<file path="src/rtl/fetch_stage.sv">
// rtl/fetch_stage.sv - MIPS instruction-fetch stage: PC, IF/ID register, stall/flush/redirect/halt
module fetch_stage #(
  parameter int                          REG_WIDTH           = 32,
  parameter int                          INSTR_ADDR_WIDTH    = 32,
  parameter int                          NUM_OF_INSTRUCTIONS = 128,
  parameter logic [INSTR_ADDR_WIDTH-1:0] RESET_PC            = '0,
  parameter logic [REG_WIDTH-1:0]        NOP_WORD            = '0
) (
  input  logic                        clk,
  input  logic                        rst_n,
  output logic [INSTR_ADDR_WIDTH-1:0] imem_addr,
  input  logic [REG_WIDTH-1:0]        imem_instr,
  input  logic                        stall,
  input  logic                        flush,
  input  logic                        redirect_valid,
  input  logic [INSTR_ADDR_WIDTH-1:0] redirect_target,
  output logic                        ifid_valid,
  output logic [REG_WIDTH-1:0]        ifid_instr,
  output logic [INSTR_ADDR_WIDTH-1:0] ifid_pc,
  output logic [INSTR_ADDR_WIDTH-1:0] ifid_pc_next,
  output logic                        fetch_halted,
  output logic [31:0]                 fetch_count
);

  localparam logic [INSTR_ADDR_WIDTH-1:0] PC_LIMIT = INSTR_ADDR_WIDTH'(NUM_OF_INSTRUCTIONS);

  logic [INSTR_ADDR_WIDTH-1:0] pc;
  logic [INSTR_ADDR_WIDTH-1:0] pc_plus1;

  // pc_plus1 wraps naturally; the range check alone decides whether that halts fetch
  assign pc_plus1     = pc + 1'b1;
  assign imem_addr    = pc;
  assign fetch_halted = (pc >= PC_LIMIT);

  always_ff @(posedge clk or negedge rst_n) begin
    if (!rst_n) begin
      pc           <= RESET_PC;
      ifid_valid   <= 1'b0;
      ifid_instr   <= NOP_WORD;
      ifid_pc      <= '0;
      ifid_pc_next <= '0;
      fetch_count  <= '0;
    end else if (redirect_valid) begin
      // the word on imem_instr this cycle is wrong-path, so it becomes a bubble
      pc         <= redirect_target;
      ifid_valid <= 1'b0;
      ifid_instr <= NOP_WORD;
    end else if (flush) begin
      ifid_valid <= 1'b0;
      ifid_instr <= NOP_WORD;
      if (!stall && !fetch_halted) begin
        pc <= pc_plus1;
      end
    end else if (stall) begin
      pc <= pc;
    end else if (fetch_halted) begin
      ifid_valid <= 1'b0;
      ifid_instr <= NOP_WORD;
    end else begin
      ifid_valid   <= 1'b1;
      ifid_instr   <= imem_instr;
      ifid_pc      <= pc;
      ifid_pc_next <= pc_plus1;
      pc           <= pc_plus1;
      if (fetch_count != 32'hFFFF_FFFF) begin
        fetch_count <= fetch_count + 32'd1;
      end
    end
  end

endmodule

</file>
<file path="config.mk">
export PLATFORM = asap7
export DESIGN_NAME = fetch_stage
export DESIGN_NICKNAME = d
export VERILOG_FILES = /design/src/rtl/fetch_stage.sv
export SDC_FILE = /design/constraint.sdc
export NUM_CORES = 1
export LEC_CHECK = 0
export ABC_AREA = 1
export BUFFER_PORTS_ARGS = -buffer_cell BUFx2_ASAP7_75t_R
export CAP_MARGIN = 0
export CELL_PAD_IN_SITES_DETAIL_PLACEMENT = 0
export CELL_PAD_IN_SITES_GLOBAL_PLACEMENT = 2
export CORE_AREA = 1.5 1.5 20 20.2
export CORNER = TC
export CTS_BUF_LIST = BUFx16f_ASAP7_75t_R
export CTS_CLUSTER_SIZE = 25
export DETAILED_ROUTE_END_ITERATION = 8
export DIE_AREA = 0 0 21.5 21.7
export PLACE_DENSITY_LB_ADDON = 0.1
export SLEW_MARGIN = 10
export SYNTH_ARGS = -nofsm -noshare
export SYNTH_HDL_FRONTEND = slang
export SYNTH_SLANG_ARGS = --single-unit
</file>
<file path="constraint.sdc">
# times in ps, capacitances in fF
create_clock -name clk -period 370 [get_ports clk]
set_input_delay 18.5 -clock clk [delete_from_list [all_inputs] [get_ports clk]]
set_output_delay 18.5 -clock clk [all_outputs]
set_load 1 [all_outputs]
</file>
==> impl_metrics.yaml, run 1 <==
placement:
  port_buffers: 230
  placed_area_um2: 148
  post-dp-hpwl_mm: 2.13
  place_congestion: 0.550
drt:
  num_vias: 8637
  viasPerCell: 5.69
  drt_iter0_drc: 181
  wl_mm: 2.84
  ant_nets: 0
  wire_per_inst_um: 1.87
  dr.pass1.iters: 3
  route.detailed.drc: 0
power:
  comb_power_share_pct: 13.0
  irDropWorstVdd_uv: 4190
  power_uw: 1170
  p_int_uw: 802
  power_frac_seq_pct: 35.0
  leakage_uw: 0.126
  p_sw_share_pct: 31.2
  netSwitchingPower_uw: 363
  p_clk_share_pct: 52.1
  powerDensity_nw_per_um2: 7070
synth:
  yosysWarnings: 1
  netlist_area_um2: 121
  yosysSeqAreaShare_pct: 50.5
  synth_top_area_cell: "DFFASRHQNx1"
  syn_area_per_cell_um2: 0.143
  synth_cell_types: 30
  netlist.area_leader.share_pct: 50.5
  ys_ff_latch: 161
  syn_inst: 846
  ys_top_cells_by_area: "DFFASRHQNx1 (51%), OAI21x1 (9.9%), NOR2x1 (8.3%)"
critical_path:
  required_ps: 402
  cp_cell_sequence: "NAND2x1 > NOR2x1 > NAND2x1 > NOR2x1 > NAND2x1 > NOR3x1 > BUFx10 > NOR2x1"
  critPathMaxFanout: 69
  cp_data_arrival_time_ps: 391
  path_buf_inv: 1
  cp-start-kind: "flop"
  max_stage_delay_ps: 71
  critical_path_depth: 8
  timing_worst_setup_path_type: "reg -> reg"
  rr_worst_depth: 8
  cpMaxStageDelayCell: "DFFASRHQNx1"
  cp_top_family: "simple AND/OR/NAND/NOR gates"
  cp-end-kind: "flop"
die:
  core_um2: 339
  die_w_um: 21.5
  die-area_um2: 467
  initial_core_util_pct: 35.6
  io_pins: 231
  die_h_um: 21.7
  rows: 68
layout:
  antenna_cells: 0
  num-nets-final: 1439
  drive_above_1_share_pct: 34.4
  syn_to_final_growth_pct: 36.5
  final_util_pct: 48.6
  fin_area_um2: 165
  fill_cells: 1926
clock_tree:
  numCtsBuffers: 17
  insertion_delay_ps: 62
  root_buffer: "BUFx16f"
  cts_resized: 0
  htreeDepth: 4
  cts_tree: "done"
  clk_pin_slew_ps: 14
  cts_buffer_depth: 2
  clock_sinks: 161
global_routing:
  grt-ovfl-total: 0
  grt_max_degree: 70
  grtUsageTotal_pct: 7.47
  grt_pass1_vias: 8270
  grt_use_m4_pct: 3.87
  grt_use_m3_pct: 14.1
  grt_pass1_wl_mm: 4.41
  busiest_layer: "M2"
  use_m2_pct: 16.7
timing:
  clock.fmax_ghz: 2.79
  timing.hold.ws_ps: 6.84
  setup_violations: 0
  timing.setup.tns_ps: 0
  slew-limit-headroom_pct: 34.9
  period_needed_ps: 359
  grt_setup_unrepaired: "false"
  final_hold_viol_count: 0
  period_share_pct: 96.9
  tightest_slew_ps: 208
  drv_slew: 0
  skew_ps: 7.35
run:
  drv_cap: 0
min_path:
  min_path_cells: 5
  hold_class: "in -> reg"
outcome:
  status: "complete, no violations"
power by group through the flow:
stage          registers (uW)  logic [uW]  clock network [uW]
2_1_floorplan             413        77.0                   0
3_3_place_gp              415         131                   0
3_5_place_dp              415         131                   0
4_1_cts                   408         153                 619
5_1_grt                   408         162                 634
6_report                  407         151                 607
kinds of logic after synthesis:
kind of cell	count (synthesis)	synth area share, %
buffers and inverters	253	10.7
flip-flops	161	50.5
AND/OR/NAND/NOR	244	19.1
AO/OA/AOI/OAI	149	14.6
other	1	0.0362
XOR/XNOR	38	5.04
state kept, by name, indices dropped and copies added, names as in the netlist:
| name | count |
|---|---|
| ifid_pc_next | 32 |
| ifid_instr | 32 |
| imem_addr | 32 |
| fetch_count | 32 |
| ifid_pc | 32 |
| ifid_valid | 1 |
worst reg2reg max path: cells and delay by family, from the launching register on:
family / cells / stage delay, ps
and+or+nand+nor: 7 / 216
DFF: 1 / 71
buffers and inverters: 1 / 43
metrics by stage:
step                instances  worst slack, ps
floorplan                1006             80.4
global placement         1361             53.8
detailed placement       1361             53.3
CTS                      1519             48.0
global route             1519             5.97
finish                   1519             11.4
metal layers:
metal | vias up | wire (um) | share of wire (%)
M3 | 384 | 1310 | 46
M2 | 4746 | 1150 | 41
M6 | 0 | 0 | 0
M1 | 3381 | - | -
M5 | 0 | 93 | 3.3
M7 | - | 0 | 0
M4 | 126 | 277 | 9.8
worst paths after layout:
| check | from | slack, ps | to |
|---|---|---|---|
| setup / recovery | imem_addr[28]$_DFFE_PN0P_ | 11 | ifid_pc[18]$_DFFE_PN0P_ |
| max in group asynchronous | rst_n | 245 | ifid_pc[23]$_DFFE_PN0P_ |
| min in group asynchronous | rst_n | 18 | ifid_instr[29]$_DFFE_PN0P_ |
| hold / removal | imem_instr[23] | 7 | ifid_instr[23]$_DFFE_PN0P_ |
| hold reg to reg | ifid_pc_next[11]$_DFFE_PN0P_ | 59 | ifid_pc_next[11]$_DFFE_PN0P_ |
| setup reg to reg | imem_addr[28]$_DFFE_PN0P_ | 11 | ifid_pc[18]$_DFFE_PN0P_ |
Yosys cell counts (all sizes together):
library cell / number
AND4: 2
AND2: 10
DFFASRHQN: 161
NOR3: 2
AO21: 13
INV: 224
AND3: 5
AOI21: 4
BUF: 29
NAND2: 92
TIEHI: 1
AO22: 1
OR3: 3
XOR2: 37
OAI21: 103
NOR2: 118
NAND3: 11
OR4: 1
OAI22: 24
OA21: 4
XNOR2: 1
final cells by class:
cell class              instances  area (um2)  share of cell area (%)
clock inverters                15        2.60                    1.57
tie cells                     161        7.04                    4.27
flip-flops and latches        161        61.0                    37.0
clock buffers                  17        5.45                    3.31
multi-input cells             431        46.8                    28.4
repair buffers                374        28.1                    17.0
inverters                     224        9.90                    6.01
well taps                     136        3.97                    2.41
cell usage in the layout, fill, tap and decap left out, types with 5 or more instances in the layout:
cell / count
AO21x1: 13
NOR2x1: 115
BUFx16f: 17
TIEHIx1: 161
BUFx3: 11
NAND3x1: 9
INVx2: 7
XOR2x2: 37
INVx6: 5
AND2x2: 10
DFFASRHQNx1: 161
INVx1: 217
BUFx2: 355
NAND2x1: 88
BUFx6f: 5
OAI21x1: 103
OAI22x1: 24
what timing repair did:
item / in CTS / in global routing
hold buffers: 126 / 0
endpoints found under the hold margin: 119 / 0
setup endpoints to repair: 0 / 0
setup buffers: 0 / 0
(Power assumes the default switching activity.)
==> run 2: changes to the inputs <==
- CELL_PAD_IN_SITES_DETAIL_PLACEMENT: 0 -> 1
- CELL_PAD_IN_SITES_GLOBAL_PLACEMENT: 2 -> 1
- CORE_AREA: 1.5 1.5 20 20.2 -> 1.5 1.5 18.2 18.4
- CTS_BUF_LIST: BUFx16f_ASAP7_75t_R -> BUFx8_ASAP7_75t_R
- DIE_AREA: 0 0 21.5 21.7 -> 0 0 19.7 19.9
- REMOVE_ABC_BUFFERS: not set -> 1
==> impl_metrics.yaml, run 2 (synthesized netlist as in run 1, its figures left out) <==
outcome:
  status: "complete, no violations"
placement:
  post-dp-hpwl_mm: 2.09
  placed_area_um2: 147
  place_congestion: 0.534
  port_buffers: 230
timing:
  tightest_slew_ps: 165
  clock.fmax_ghz: 2.98
  slew-limit-headroom_pct: 48.5
  period_share_pct: 90.6
  grt_setup_unrepaired: "false"
  period_needed_ps: 335
  drv_slew: 0
  skew_ps: 5.20
  final_hold_viol_count: 0
  setup_violations: 0
drt:
  dr_wl_m3_mm: 1.50
  dr.pass1.iters: 4
  wl_m2_mm: 1.10
  wire_per_inst_um: 2.01
  drt_iter0_drc: 204
  wl_mm: 3.04
  viasPerCell: 5.94
  wl_m4_um: 327
  route.detailed.drc: 0
  ant_nets: 0
  num_vias: 8967
clock_tree:
  clk_pin_slew_ps: 20
  root_buffer: "BUFx8"
  numCtsBuffers: 17
  cts_setup_buffers: 0
  clock_sinks: 161
  cts_buffer_depth: 2
  htreeDepth: 4
  cts_tree: "done"
  insertion_delay_ps: 65
die:
  io_pins: 231
  die_w_um: 19.7
  die_h_um: 19.9
  rows: 62
  core_um2: 279
  die-area_um2: 392
  initial_core_util_pct: 43.3
critical_path:
  cp_data_arrival_time_ps: 380
  critPathMaxFanout: 25
  cp-end-kind: "flop"
  timing_worst_setup_path_type: "reg -> reg"
  required_ps: 415
  cp-start-kind: "flop"
global_routing:
  grt_pass1_wl_mm: 4.75
  grtUsageTotal_pct: 9.56
  grt_max_degree: 44
  grt_pass1_vias: 8784
  grt-ovfl-total: 0
power:
  leakage_uw: 0.121
  powerDensity_nw_per_um2: 5880
  p_clk_share_pct: 41.0
  power_frac_seq_pct: 42.7
  p_int_uw: 633
  p_sw_share_pct: 33.3
  irDropWorstVdd_uv: 3430
  comb_power_share_pct: 16.3
  netSwitchingPower_uw: 316
layout:
  antenna_cells: 0
  fin_area_um2: 162
  fill_cells: 2153
  final_util_pct: 57.8
  mostFrequentLayoutCells: "BUFx2 (357), INVx1 (217), DFFASRHQNx1 (161), TIEHIx1 (161), NOR2x1 (115)"
  final_common_cell: "BUFx2"
  syn_to_final_growth_pct: 33.7
  drive_above_1_share_pct: 34.5
  num-nets-final: 1442
min_path:
  hold_class: "in -> reg"
run:
  drv_cap: 0
==> run 2: changes by cell type in the layout (fill, tap and decap cells not counted), moves of 3 or more <==
cell / before / now
INVx2: 7 / 10
BUFx16f: 17 / 0
BUFx8: 0 / 17
BUFx6f: 5 / 11
BUFx3: 11 / 8
==> run 2: path summary, 6_finish.rpt <==
check / startpoint / to / slack (ps) / depth (start not counted)
setup / recovery: imem_addr[20]$_DFFE_PN0P_ / ifid_pc_next[2]$_DFFE_PN0P_ / 35 / 9
hold / removal: redirect_target[17] / imem_addr[17]$_DFFE_PN0P_ / 4 / 5
max in group asynchronous: rst_n / ifid_pc[2]$_DFFE_PN0P_ / 241 / 5
min in group asynchronous: rst_n / fetch_count[30]$_DFFE_PN0P_ / 16 / 4
hold reg to reg: ifid_pc_next[8]$_DFFE_PN0P_ / ifid_pc_next[8]$_DFFE_PN0P_ / 59 / 1
setup reg to reg: imem_addr[20]$_DFFE_PN0P_ / ifid_pc_next[2]$_DFFE_PN0P_ / 35 / 9
==> run 2: layout make-up <==
class / count / area, um2 / area share [%]
Inverter: 224 / 9.90 / 6.13
Tie cell: 161 / 7.04 / 4.36
Sequential cell: 161 / 61.0 / 37.8
Clock inverter: 14 / 1.74 / 1.07
Multi-Input combinational cell: 431 / 46.8 / 29.0
Timing Repair Buffer: 377 / 28.4 / 17.6
Tap cell: 124 / 3.62 / 2.24
Clock buffer: 17 / 2.97 / 1.84
==> run 2: through the flow <==
stage,hold slack (ps),total power [uW],worst slack (ps),TNS [ps],cells
floorplan,-2.66,488,-336,-17420,977
global placement,40.5,545,49.5,0,1350
detailed placement,40.9,546,43.4,0,1350
CTS,0.0580,955,39.1,0,1509
global route,0.511,981,19.0,0,1509
finish,4.33,949,34.7,0,1509
==> run 2: what timing repair did <==
action / in CTS / in global routing
gates resized for setup: 0 / 0
hold buffers: 128 / 0
hold endpoints to repair: 120 / 0
==> run 2: metal layers <==
metal	up-vias	part of all wire [%]	track usage, %
M7	-	0	0
M6	0	0	0
M5	0	3.5	2.33
M4	139	11	4.72
M3	494	49	19.6
M2	4948	36	20.1
M1	3386	-	-
==> run 2: worst max-delay path: stages (launching register included) <==
cell         delay [ps]
DFFASRHQNx1          76
NAND2x1              25
NOR2x1               20
NAND2x1              18
NOR2x1               13
NAND2x1              19
NOR3x1               40
BUFx3                58
NOR2x1               18
AO21x1               19
==> run 2: power by group through the flow <==
stage	clock (uW)	combinational, uW	sequential [uW]
2_1_floorplan	0	74.9	413
6_report	389	154	405
3_3_place_gp	0	130	415
4_1_cts	396	154	405
5_1_grt	410	165	406
3_5_place_dp	0	131	415
